==> config.mk <==
export PLATFORM = asap7
export DESIGN_NAME = mmio_button_queue_flat
export DESIGN_NICKNAME = d
export VERILOG_FILES = /design/src/rtl/mmio_button_queue_if.sv /design/src/rtl/mmio_button_queue.sv /design/src/flat_wrapper.sv
export SDC_FILE = /design/constraint.sdc
export NUM_CORES = 1
export LEC_CHECK = 0
export ABC_AREA = 1
export BUFFER_PORTS_ARGS = -buffer_cell BUFx3_ASAP7_75t_R
export CAP_MARGIN = 20
export CORE_MARGIN = 1
export CORE_UTILIZATION = 53
export CORNER = WC
export DETAILED_ROUTE_END_ITERATION = 10
export PLACE_DENSITY = 0.88
export SYNTH_ARGS = -nofsm -noshare
export SYNTH_HDL_FRONTEND = slang
export SYNTH_SLANG_ARGS = --single-unit
==> constraint.sdc <==
# times in ps, capacitances in fF
create_clock -name clock -period 510 [get_ports clock]
set_clock_uncertainty 5 [all_clocks]
set_input_delay 102 -clock clock [delete_from_list [all_inputs] [get_ports clock]]
set_output_delay 102 -clock clock [all_outputs]
set_load 1 [all_outputs]
==> src/rtl/mmio_button_queue_if.sv <==
// mmio_button_queue_if
//   Data-memory bus slice shared by the processor and the button-event
//   peripheral.
//   address_dmem : processor data word address
//   wren         : processor store strobe
//   data         : processor store data
//   io_hit       : peripheral claims the current address (DATA or STATUS)
//   q_io         : peripheral read data, 0 when the address is not claimed
//   Modports: master = processor side, slave = peripheral side.
interface mmio_button_queue_if;
  logic [31:0] address_dmem;
  logic        wren;
  logic [31:0] data;
  logic        io_hit;
  logic [31:0] q_io;

  modport master (
    output address_dmem,
    output wren,
    output data,
    input  io_hit,
    input  q_io
  );

  modport slave (
    input  address_dmem,
    input  wren,
    input  data,
    output io_hit,
    output q_io
  );
endinterface

==> src/rtl/mmio_button_queue.sv <==
// mmio_button_queue
//   Memory-mapped button-event peripheral. Raw buttons are synchronised,
//   debounced, turned into press events, arbitrated lowest index first and
//   buffered in a small FIFO that the processor reads over the data bus.
//
//   Ports:
//     clock       : system clock, rising edge
//     reset_n     : asynchronous active-low reset
//     btn_raw     : raw asynchronous button levels, 1 = pressed
//     bus         : data-memory bus slice (slave modport)
//                   DATA   at BASE_ADDR   reads {valid, 26'b0, event[4:0]}
//                   STATUS at BASE_ADDR+1 reads {27'b0, overflow, count[3:0]}
//                   STATUS write: data[0] pop, data[1] clear overflow,
//                   data[2] flush
//     irq_pending : registered, 1 while the FIFO holds at least one event
//
//   Optional feature: define BTN_RELEASE_EVT_EN to also queue release events
//   (event bit 4 = 1). Without it releases generate nothing and bit 4 is 0.
module mmio_button_queue #(
  parameter int unsigned NUM_BTN         = 4,
  parameter int unsigned DEBOUNCE_CYCLES = 1000000,
  parameter int unsigned FIFO_DEPTH      = 8,
  parameter logic [31:0] BASE_ADDR       = 32'd4098
) (
  input  logic                clock,
  input  logic                reset_n,
  input  logic [NUM_BTN-1:0]  btn_raw,
  mmio_button_queue_if.slave  bus,
  output logic                irq_pending
);

  localparam int unsigned CNT_W = (DEBOUNCE_CYCLES > 1) ? $clog2(DEBOUNCE_CYCLES) : 1;
  localparam logic [CNT_W-1:0] CNT_MAX = CNT_W'(DEBOUNCE_CYCLES - 1);
  localparam int unsigned PTR_W = $clog2(FIFO_DEPTH);
  localparam logic [PTR_W:0] DEPTH_CNT = (PTR_W + 1)'(FIFO_DEPTH);
  localparam logic [31:0] STATUS_ADDR = BASE_ADDR + 32'd1;

  logic [NUM_BTN-1:0] sync1_q;
  logic [NUM_BTN-1:0] sync2_q;
  logic [NUM_BTN-1:0] prev_q;
  logic [NUM_BTN-1:0] committed_q;
  logic [NUM_BTN-1:0] committed_d;
  logic [NUM_BTN-1:0] pending_q;
  logic [NUM_BTN-1:0] pending_d;
  logic [CNT_W-1:0]   cnt_q [NUM_BTN];
  logic [CNT_W-1:0]   cnt_d [NUM_BTN];

`ifdef BTN_RELEASE_EVT_EN
  logic [NUM_BTN-1:0] relPending_q;
  logic [NUM_BTN-1:0] relPending_d;
`endif

  logic       grantValid;
  logic [3:0] grantIdx;
  logic       grantRel;
  logic [4:0] pushEvent;

  logic [4:0]     mem_q [FIFO_DEPTH];
  logic [PTR_W-1:0] wrPtr_q;
  logic [PTR_W-1:0] wrPtr_d;
  logic [PTR_W-1:0] rdPtr_q;
  logic [PTR_W-1:0] rdPtr_d;
  logic [PTR_W:0]   count_q;
  logic [PTR_W:0]   count_d;
  logic             overflow_q;
  logic             overflow_d;
  logic             irq_q;

  logic       dataHit;
  logic       statusHit;
  logic       popReq;
  logic       clrOvfReq;
  logic       flushReq;
  logic       fifoEmpty;
  logic       fifoFull;
  logic       doPop;
  logic       doPush;
  logic       ovfSet;
  logic [4:0] headEvent;
  logic       unusedDataBits;

  // Synchroniser plus one extra stage holding the previous synced level
  // that the debounce counters compare against.
  always_ff @(posedge clock or negedge reset_n) begin
    if (!reset_n) begin
      sync1_q <= '0;
      sync2_q <= '0;
      prev_q  <= '0;
    end else begin
      sync1_q <= btn_raw;
      sync2_q <= sync1_q;
      prev_q  <= sync2_q;
    end
  end

  // Debounce: any change restarts the count; the level is committed once the
  // count has saturated at DEBOUNCE_CYCLES-1 with the input still stable.
  always_comb begin
    for (int i = 0; i < NUM_BTN; i++) begin
      cnt_d[i]       = cnt_q[i];
      committed_d[i] = committed_q[i];
      if (sync2_q[i] != prev_q[i]) begin
        cnt_d[i] = '0;
      end else if (cnt_q[i] != CNT_MAX) begin
        cnt_d[i] = cnt_q[i] + 1'b1;
      end else begin
        committed_d[i] = sync2_q[i];
      end
    end
  end

  // Arbiter: the lowest-index press is served first; release bits only get
  // a turn when no press is waiting. New edges are merged after clearing so
  // a fresh edge on the granted button is not lost.
  always_comb begin
    pending_d  = pending_q;
    grantValid = 1'b0;
    grantIdx   = '0;
    grantRel   = 1'b0;
    for (int i = 0; i < NUM_BTN; i++) begin
      if (!grantValid && pending_q[i]) begin
        grantValid   = 1'b1;
        grantIdx     = 4'(i);
        pending_d[i] = 1'b0;
      end
    end
`ifdef BTN_RELEASE_EVT_EN
    relPending_d = relPending_q;
    for (int i = 0; i < NUM_BTN; i++) begin
      if (!grantValid && relPending_q[i]) begin
        grantValid      = 1'b1;
        grantIdx        = 4'(i);
        grantRel        = 1'b1;
        relPending_d[i] = 1'b0;
      end
    end
    relPending_d = relPending_d | (committed_q & ~committed_d);
`endif
    pending_d = pending_d | (committed_d & ~committed_q);
  end

  assign pushEvent = {grantRel, grantIdx};

  assign dataHit   = (bus.address_dmem == BASE_ADDR);
  assign statusHit = (bus.address_dmem == STATUS_ADDR);
  assign bus.io_hit = dataHit | statusHit;

  assign popReq    = bus.wren & statusHit & bus.data[0];
  assign clrOvfReq = bus.wren & statusHit & bus.data[1];
  assign flushReq  = bus.wren & statusHit & bus.data[2];
  assign unusedDataBits = ^bus.data[31:3];

  assign fifoEmpty = (count_q == '0);
  assign fifoFull  = (count_q == DEPTH_CNT);

  // A flush overrides everything in the same cycle; a pop on a full FIFO
  // frees the slot the simultaneous push needs, so no overflow is raised.
  assign doPop  = popReq & ~fifoEmpty & ~flushReq;
  assign doPush = grantValid & ~flushReq & (~fifoFull | doPop);
  assign ovfSet = grantValid & ~flushReq & fifoFull & ~doPop;

  always_comb begin
    wrPtr_d    = wrPtr_q;
    rdPtr_d    = rdPtr_q;
    count_d    = count_q;
    overflow_d = overflow_q;
    if (flushReq) begin
      wrPtr_d = '0;
      rdPtr_d = '0;
      count_d = '0;
    end else begin
      if (doPush) begin
        wrPtr_d = wrPtr_q + 1'b1;
      end
      if (doPop) begin
        rdPtr_d = rdPtr_q + 1'b1;
      end
      if (doPush && !doPop) begin
        count_d = count_q + 1'b1;
      end else if (doPop && !doPush) begin
        count_d = count_q - 1'b1;
      end
    end
    if (clrOvfReq) begin
      overflow_d = 1'b0;
    end
    if (ovfSet) begin
      overflow_d = 1'b1;
    end
  end

  always_ff @(posedge clock or negedge reset_n) begin
    if (!reset_n) begin
      committed_q <= '0;
      pending_q   <= '0;
`ifdef BTN_RELEASE_EVT_EN
      relPending_q <= '0;
`endif
      for (int i = 0; i < NUM_BTN; i++) begin
        cnt_q[i] <= '0;
      end
      wrPtr_q    <= '0;
      rdPtr_q    <= '0;
      count_q    <= '0;
      overflow_q <= 1'b0;
      irq_q      <= 1'b0;
    end else begin
      committed_q <= committed_d;
      pending_q   <= pending_d;
`ifdef BTN_RELEASE_EVT_EN
      relPending_q <= relPending_d;
`endif
      for (int i = 0; i < NUM_BTN; i++) begin
        cnt_q[i] <= cnt_d[i];
      end
      wrPtr_q    <= wrPtr_d;
      rdPtr_q    <= rdPtr_d;
      count_q    <= count_d;
      overflow_q <= overflow_d;
      irq_q      <= (count_d != '0);
    end
  end

  // Storage needs no reset: entries are only visible through count/rdPtr.
  always_ff @(posedge clock) begin
    if (doPush) begin
      mem_q[wrPtr_q] <= pushEvent;
    end
  end

  assign headEvent   = fifoEmpty ? 5'd0 : mem_q[rdPtr_q];
  assign irq_pending = irq_q;

  always_comb begin
    bus.q_io = '0;
    if (dataHit) begin
      bus.q_io = {~fifoEmpty, 26'b0, headEvent};
    end else if (statusHit) begin
      bus.q_io = {27'b0, overflow_q, 4'(count_q)};
    end
  end

endmodule
==> src/flat_wrapper.sv <==
// flat-port wrapper written by rule: the top's interface ports become plain ports
module mmio_button_queue_flat 
#(
  parameter int unsigned NUM_BTN         = 4,
  parameter int unsigned DEBOUNCE_CYCLES = 1000000,
  parameter int unsigned FIFO_DEPTH      = 8,
  parameter logic [31:0] BASE_ADDR       = 32'd4098
)
  (clock, reset_n, btn_raw, irq_pending, bus_address_dmem, bus_wren, bus_data, bus_io_hit, bus_q_io);
  mmio_button_queue_if bus_i ();
  input  logic clock;
  input  logic reset_n;
  input  logic [NUM_BTN-1:0] btn_raw;
  output logic irq_pending;
  input wire logic [$bits(bus_i.address_dmem)-1:0] bus_address_dmem;
  input wire logic [$bits(bus_i.wren)-1:0] bus_wren;
  input wire logic [$bits(bus_i.data)-1:0] bus_data;
  output wire logic [$bits(bus_i.io_hit)-1:0] bus_io_hit;
  output wire logic [$bits(bus_i.q_io)-1:0] bus_q_io;
  assign bus_i.address_dmem = bus_address_dmem;
  assign bus_i.wren = bus_wren;
  assign bus_i.data = bus_data;
  assign bus_io_hit = bus_i.io_hit;
  assign bus_q_io = bus_i.q_io;
  mmio_button_queue #(.NUM_BTN(NUM_BTN), .DEBOUNCE_CYCLES(DEBOUNCE_CYCLES), .FIFO_DEPTH(FIFO_DEPTH), .BASE_ADDR(BASE_ADDR)) u_core (.clock(clock), .reset_n(reset_n), .btn_raw(btn_raw), .bus(bus_i), .irq_pending(irq_pending));
endmodule
==> results.yml, run 1 <==
status:
  status: "finished with violations"
  violations: "negative setup slack"
clock_network:
  clk_latency_ps: 124
  clkSlewWorstSetupHoldPaths_ps: 21
  cts_root_buf: "BUFx4"
  clockBufferDepth: 2
  cts_tree: "built"
  clock_sinks: 128
  cts_buffers: 17
  h-tree-depth: 4
power_and_ir_drop:
  power_frac_clock_pct: 53.7
  intPower_mw: 0.336
  peakVddDrop_mv: 1.70
  power_density_nw_per_um2: 3580
  power_leakage_nw: 1440
  pwr-share-comb_pct: 10.9
  seq_power_share_pct: 35.4
  power.total_mw: 0.460
  switching_share_pct: 26.6
  p_switching_mw: 0.122
global_routing:
  grt_overflow: 0
  grt_pass1_wl_um: 2980
  grt_pass1_vias: 6818
  grt_use_total_pct: 8.59
  grt_max_degree: 51
logic_synthesis:
  yosysWarnings: 1
  synth-seq-cells: 128
  synth.cell_area_um2: 105
  synth_flop_cell: "DFFASRHQNx1"
  synth_cells: 782
  syn_avg_cell_area_um2: 0.134
  synth_cell_types: 36
  async_flop_share_pct: 87.5
  synth-seq-area-share_pct: 44.9
timing:
  setup_tns_ps: -107
  setup_violations: 2
  rsz0062_at_grt: "yes"
  hold_slack_ps: 6.64
  timing.final.ws_setup_ps: -58.3
  hold_viol: 0
  layout_min_cycle_time_ps: 568
  max_freq_ghz: 1.76
  worstMarginPinSlew_ps: 171
  slew-limit-headroom_pct: 46.7
  period_share_pct: 111
  drv_slew: 0
place:
  post-place-ws_ps: -16.7
  dpl_cell_area_um2: 121
  hpwl_um: 1310
  port_buffers: 49
  place.gp.congestion: 0.555
  post-place-cells: 1091
die:
  core_um2: 193
  die_w_um: 16.1
  io_pins: 105
  num_rows: 51
  die_y_um: 16.1
  initial_utilization_pct: 54.3
  dieArea_um2: 258
critical_path:
  crit_path_end_kind: "primary output"
  critPathLaunchType: "flip-flop"
  critPathArrivalTime_ps: 461
  critPathKind: "flip-flop to primary output"
  critPathRequiredTime_ps: 403
  crit_fanout: 7
final_layout:
  areaGrowthSynthToFinish_pct: 22.5
  final_area_um2: 129
  drive_gt1_share_pct: 28.4
  fin_cells: 1152
  nNetsFinal: 1108
  fin_util_pct: 66.5
  diodes: 0
routing:
  routed_via_density: 6.25
  ant_nets: 0
  drtIter0Drc: 117
  route.detailed.drc: 0
  vias: 7198
  drt_wl_total_um: 1760
  dr.pass1.iters: 3
  wl_per_cell_um: 1.53
run:
  drv_cap: 0
min_path:
  worstHoldPathType: "input pin to async pin"
power groups by stage:
stage | Clock (mW) | Combinational (mW) | Sequential, mW
after CTS | 0.249 | 0.0482 | 0.163
after floorplan | 0 | 0.0334 | 0.167
final | 0.247 | 0.0499 | 0.163
after detailed placement | 0 | 0.0461 | 0.167
after global placement | 0 | 0.0455 | 0.167
after global routing | 0.257 | 0.0527 | 0.163
path summary, 6_finish.rpt:
path	from	to	slack [ps]	cells past startpoint
setup / recovery	u_core.rdPtr_q[0]	bus_q_io[0]	-58	7
hold / removal	reset_n	u_core.cnt_q[77]	7	2
setup reg to reg	u_core.cnt_q[60]	u_core.cnt_q[78]	6	12
hold reg to reg	u_core.sync1_q[2]	u_core.sync2_q[2]	60	1
max in group asynchronous	reset_n	u_core.cnt_q[44]	338	3
min in group clock	bus_data[1]	u_core.overflow_q	11	3
cell usage after synthesis, types with 5 or more instances:
library cell    n  share of area [%]
DFFASRHQNx1   112                 40
OR5x1           5               0.56
NOR2x2          5               0.70
NOR3x1          5               0.76
XOR2x2         19                2.9
NOR2x1         95                7.9
OR4x1          12                1.2
DFFHQNx1       16                4.4
AO21x1         60                5.0
INVx1         119                5.0
OR3x1          17                1.4
AOI21x1        19                2.1
NAND2x1        88                7.3
OAI21x1        23                2.6
NAND2x2         7               0.97
OA21x2         38                3.7
AND5x1          8               0.89
BUFx2          39                2.7
AND2x2         18                1.5
AND3x1         44                3.7
kinds of logic (layout without fill, tap and decap cells):
family / Yosys count / in the layout / synth area share (%)
AO/OA/AOI/OAI: 151 / 151 / 14.8
XOR/XNOR: 22 / 22 / 3.36
buffers and inverters: 161 / 293 / 7.95
flip-flops: 128 / 128 / 44.9
other: 2 / 138 / 0.0834
AND/OR/NAND/NOR: 318 / 318 / 28.8
flip-flops by register name, summed over array words and instances (netlist names), 4 cells and up:
signal	cells
u_core.mem_q	16
u_core.committed_q	4
u_core.count_q	4
u_core.sync1_q	4
u_core.cnt_q	80
u_core.pending_q	4
u_core.sync2_q	4
u_core.prev_q	4
layout make-up:
class | instances | area, µm²
fillers | 943 | 64.8
multi-input cells | 491 | 50.4
flip-flops and latches | 128 | 47.1
repair buffers | 140 | 11.2
tie cells | 138 | 6.04
inverters | 121 | 5.47
clock buffers | 25 | 4.78
well taps | 102 | 2.97
clock inverters | 7 | 0.525
critical path, stage by stage, from the launching register on:
cell and delay (ps):
DFFASRHQNx1 104, INVx2 37, NAND2x1 29, OA21x2 45
AO21x1 37, NAND2x1 20, AO32x1 38, BUFx3 28
layout by cell type (no fill, tap or decap), drive strengths merged:
cell         n
AND2        19
AND3        44
AND4         4
AND5         8
AO21        60
AO22         1
AO32         4
AOI21       19
AOI211       4
BUF        165
DFFASRHQN  112
DFFHQN      16
INV        128
NAND2       95
NAND3        5
NOR2       100
NOR3         6
OA21        38
OA211        2
OAI21       23
OR2          3
OR3         17
OR4         12
OR5          5
TIEHI      112
TIELO       26
XNOR2        3
XOR2        19
what timing repair did:
action / CTS / global route
pin swaps: 1 / 13
setup endpoints to repair: 5 / 33
hold buffers: 9 / 0
resized for setup: 4 / 9
hold endpoints to repair: 44 / 0
setup buffers: 4 / 16
metal layers:
layer  wire (µm)  global-route usage, %  part of all wire (%)  up-vias
M1             -                      -                     -     2873
M4           138                   2.76                   7.9       64
M3           913                   18.2                    52      339
M7             0                      0                     0        -
M2           654                   18.6                    37     3922
M5            50                   2.30                   2.8        0
M6             0                      0                     0        0
Power figures use the tool's default switching activity.
==> run 2, diff against run 1 <==
==> constraint.sdc (replaced) <==
# times in ps, capacitances in fF
create_clock -name clock -period 510 [get_ports clock]
set_clock_uncertainty 5 [all_clocks]
set_input_delay 25.5 -clock clock [delete_from_list [all_inputs] [get_ports clock]]
set_output_delay 25.5 -clock clock [all_outputs]
set_load 1 [all_outputs]
==> results.yml, run 2 (synthesis gave the netlist of run 1 again) <==
final_layout:
  areaGrowthSynthToFinish_pct: 21.1
  diodes: 0
  fin_util_pct: 65.7
  final_common_cell: "INVx1"
  drive_gt1_share_pct: 26.8
  final_area_um2: 127
  nNetsFinal: 1104
  multi_input_comb_area_um2: 49.7
  layout_common_cells: "INVx1 (114), DFFASRHQNx1 (112), TIEHIx1 (112), NOR2x1 (92), NAND2x1 (86)"
  largest_register: "u_core.cnt_q"
  largest_reg_flops: 80
  n_fill_cell: 975
  fin_cells: 1148
  reg_top3: "u_core.cnt_q: 80 flops, u_core.mem_q: 16 flops"
  ff_latch_area_um2: 47.1
clock_network:
  cts_tree: "built"
  clockBufferDepth: 2
  clock_sinks: 128
  clk_latency_ps: 123
  h-tree-depth: 4
  cts_root_buf: "BUFx4"
  clkSlewWorstSetupHoldPaths_ps: 22
  cts_buffers: 17
routing:
  dr.pass1.iters: 4
  vias: 7216
  wl_per_cell_um: 1.50
  routed_via_density: 6.29
  drtIter0Drc: 156
  route.detailed.drc: 0
  drt_wl_total_um: 1720
  ant_nets: 0
timing:
  max_freq_ghz: 1.98
  layout_min_cycle_time_ps: 504
  hold_slack_ps: 4.46
  drv_slew: 0
  rsz0062_at_grt: "yes"
  setup_violations: 0
  timing.final.ws_setup_ps: 5.89
  period_share_pct: 98.8
  worstMarginPinSlew_ps: 183
  slew-limit-headroom_pct: 42.8
  setup_tns_ps: 0
  hold_viol: 0
critical_path:
  reg2reg_depth: 12
  critPathLaunchType: "flip-flop"
  regToRegSetupSlack_ps: 6
  critPathKind: "flip-flop to flip-flop"
  crit_fanout: 3
  reg2reg_to: "u_core.cnt_q[78]"
  crit_path_end_kind: "flip-flop"
  r2r_start: "u_core.cnt_q[61]"
  cp-endpoint: "u_core.cnt_q[78]"
  critPathArrivalTime_ps: 589
  critPathLaunch: "u_core.cnt_q[61]"
  critPathRequiredTime_ps: 594
place:
  hpwl_um: 1240
  port_buffers: 49
  dpl_cell_area_um2: 118
  post-place-ws_ps: -1.54
  post-place-cells: 1058
  place.gp.congestion: 0.570
power_and_ir_drop:
  power_leakage_nw: 1400
  power.total_mw: 0.441
  power_density_nw_per_um2: 3470
  peakVddDrop_mv: 2.09
die:
  core_um2: 193
  die_w_um: 16.1
  num_rows: 51
  io_pins: 105
  dieArea_um2: 258
  die_y_um: 16.1
  initial_utilization_pct: 54.3
min_path:
  worstHoldPathType: "input pin to flip-flop"
  whs_path_depth: 5
global_routing:
  grt_pass1_vias: 6905
  grt_overflow: 0
  grt_pass1_wl_um: 2930
  grt_max_degree: 80
  grt_use_total_pct: 8.32
run:
  drv_cap: 0
status:
  status: "finished clean"
==> run 2: how the worst min path moves through the flow <==
stage | from | slack [ps] | to
floorplan | reset_n | -8 | u_core.cnt_q[0]
global placement | btn_raw[3] | 25 | u_core.sync1_q[3]
detailed placement | btn_raw[1] | 25 | u_core.sync1_q[1]
CTS | bus_data[2] | 5 | u_core.wrPtr_q[2]
global route | bus_data[0] | 2 | u_core.rdPtr_q[0]
finish | bus_data[0] | 4 | u_core.rdPtr_q[0]
==> run 2: worst max-delay path, cell delays in order (launching register included) <==
cell	delay, ps
DFFASRHQNx1	98
NOR2x1	30
NAND2x1	25
NOR2x1	26
NAND2x1	23
NOR2x1	31
NAND2x2	24
NOR2x2	22
NAND2x2	22
BUFx3	33
OR4x1	69
NAND2x1	23
AND3x1	39
==> run 2: what timing repair did <==
action,4_1_cts,5_1_grt
cloned,0,0
setup endpoints to repair,5,31
pin swaps,3,16
hold buffers,34,0
endpoints found under the hold margin,87,0
setup buffers,7,17
==> run 2: per-layer routing <==
layer | global-route usage, % | up-vias | routed length (µm)
M6 | 0 | 0 | 0
M1 | - | 2865 | -
M3 | 17.7 | 326 | 890
M7 | 0 | - | 0
M5 | 2.58 | 0 | 55
M2 | 18.4 | 3964 | 649
M4 | 1.88 | 61 | 124
==> run 2: cell type report <==
| cell class | count | area share (%) |
|---|---|---|
| clock buffers | 20 | 3.03 |
| multi-input cells | 491 | 39.1 |
| tie cells | 138 | 4.75 |
| flip-flops and latches | 128 | 37.1 |
| repair buffers | 136 | 8.59 |
| well taps | 102 | 2.34 |
| clock inverters | 12 | 0.792 |
| inverters | 121 | 4.30 |
==> run 2: where the power goes <==
part / leakage, nW / total, mW / switching, mW / internal (mW)
clock network: 94.9 / 0.228 / 0.0972 / 0.131
logic: 1020 / 0.0500 / 0.0271 / 0.0219
registers: 278 / 0.163 / 0.00279 / 0.160
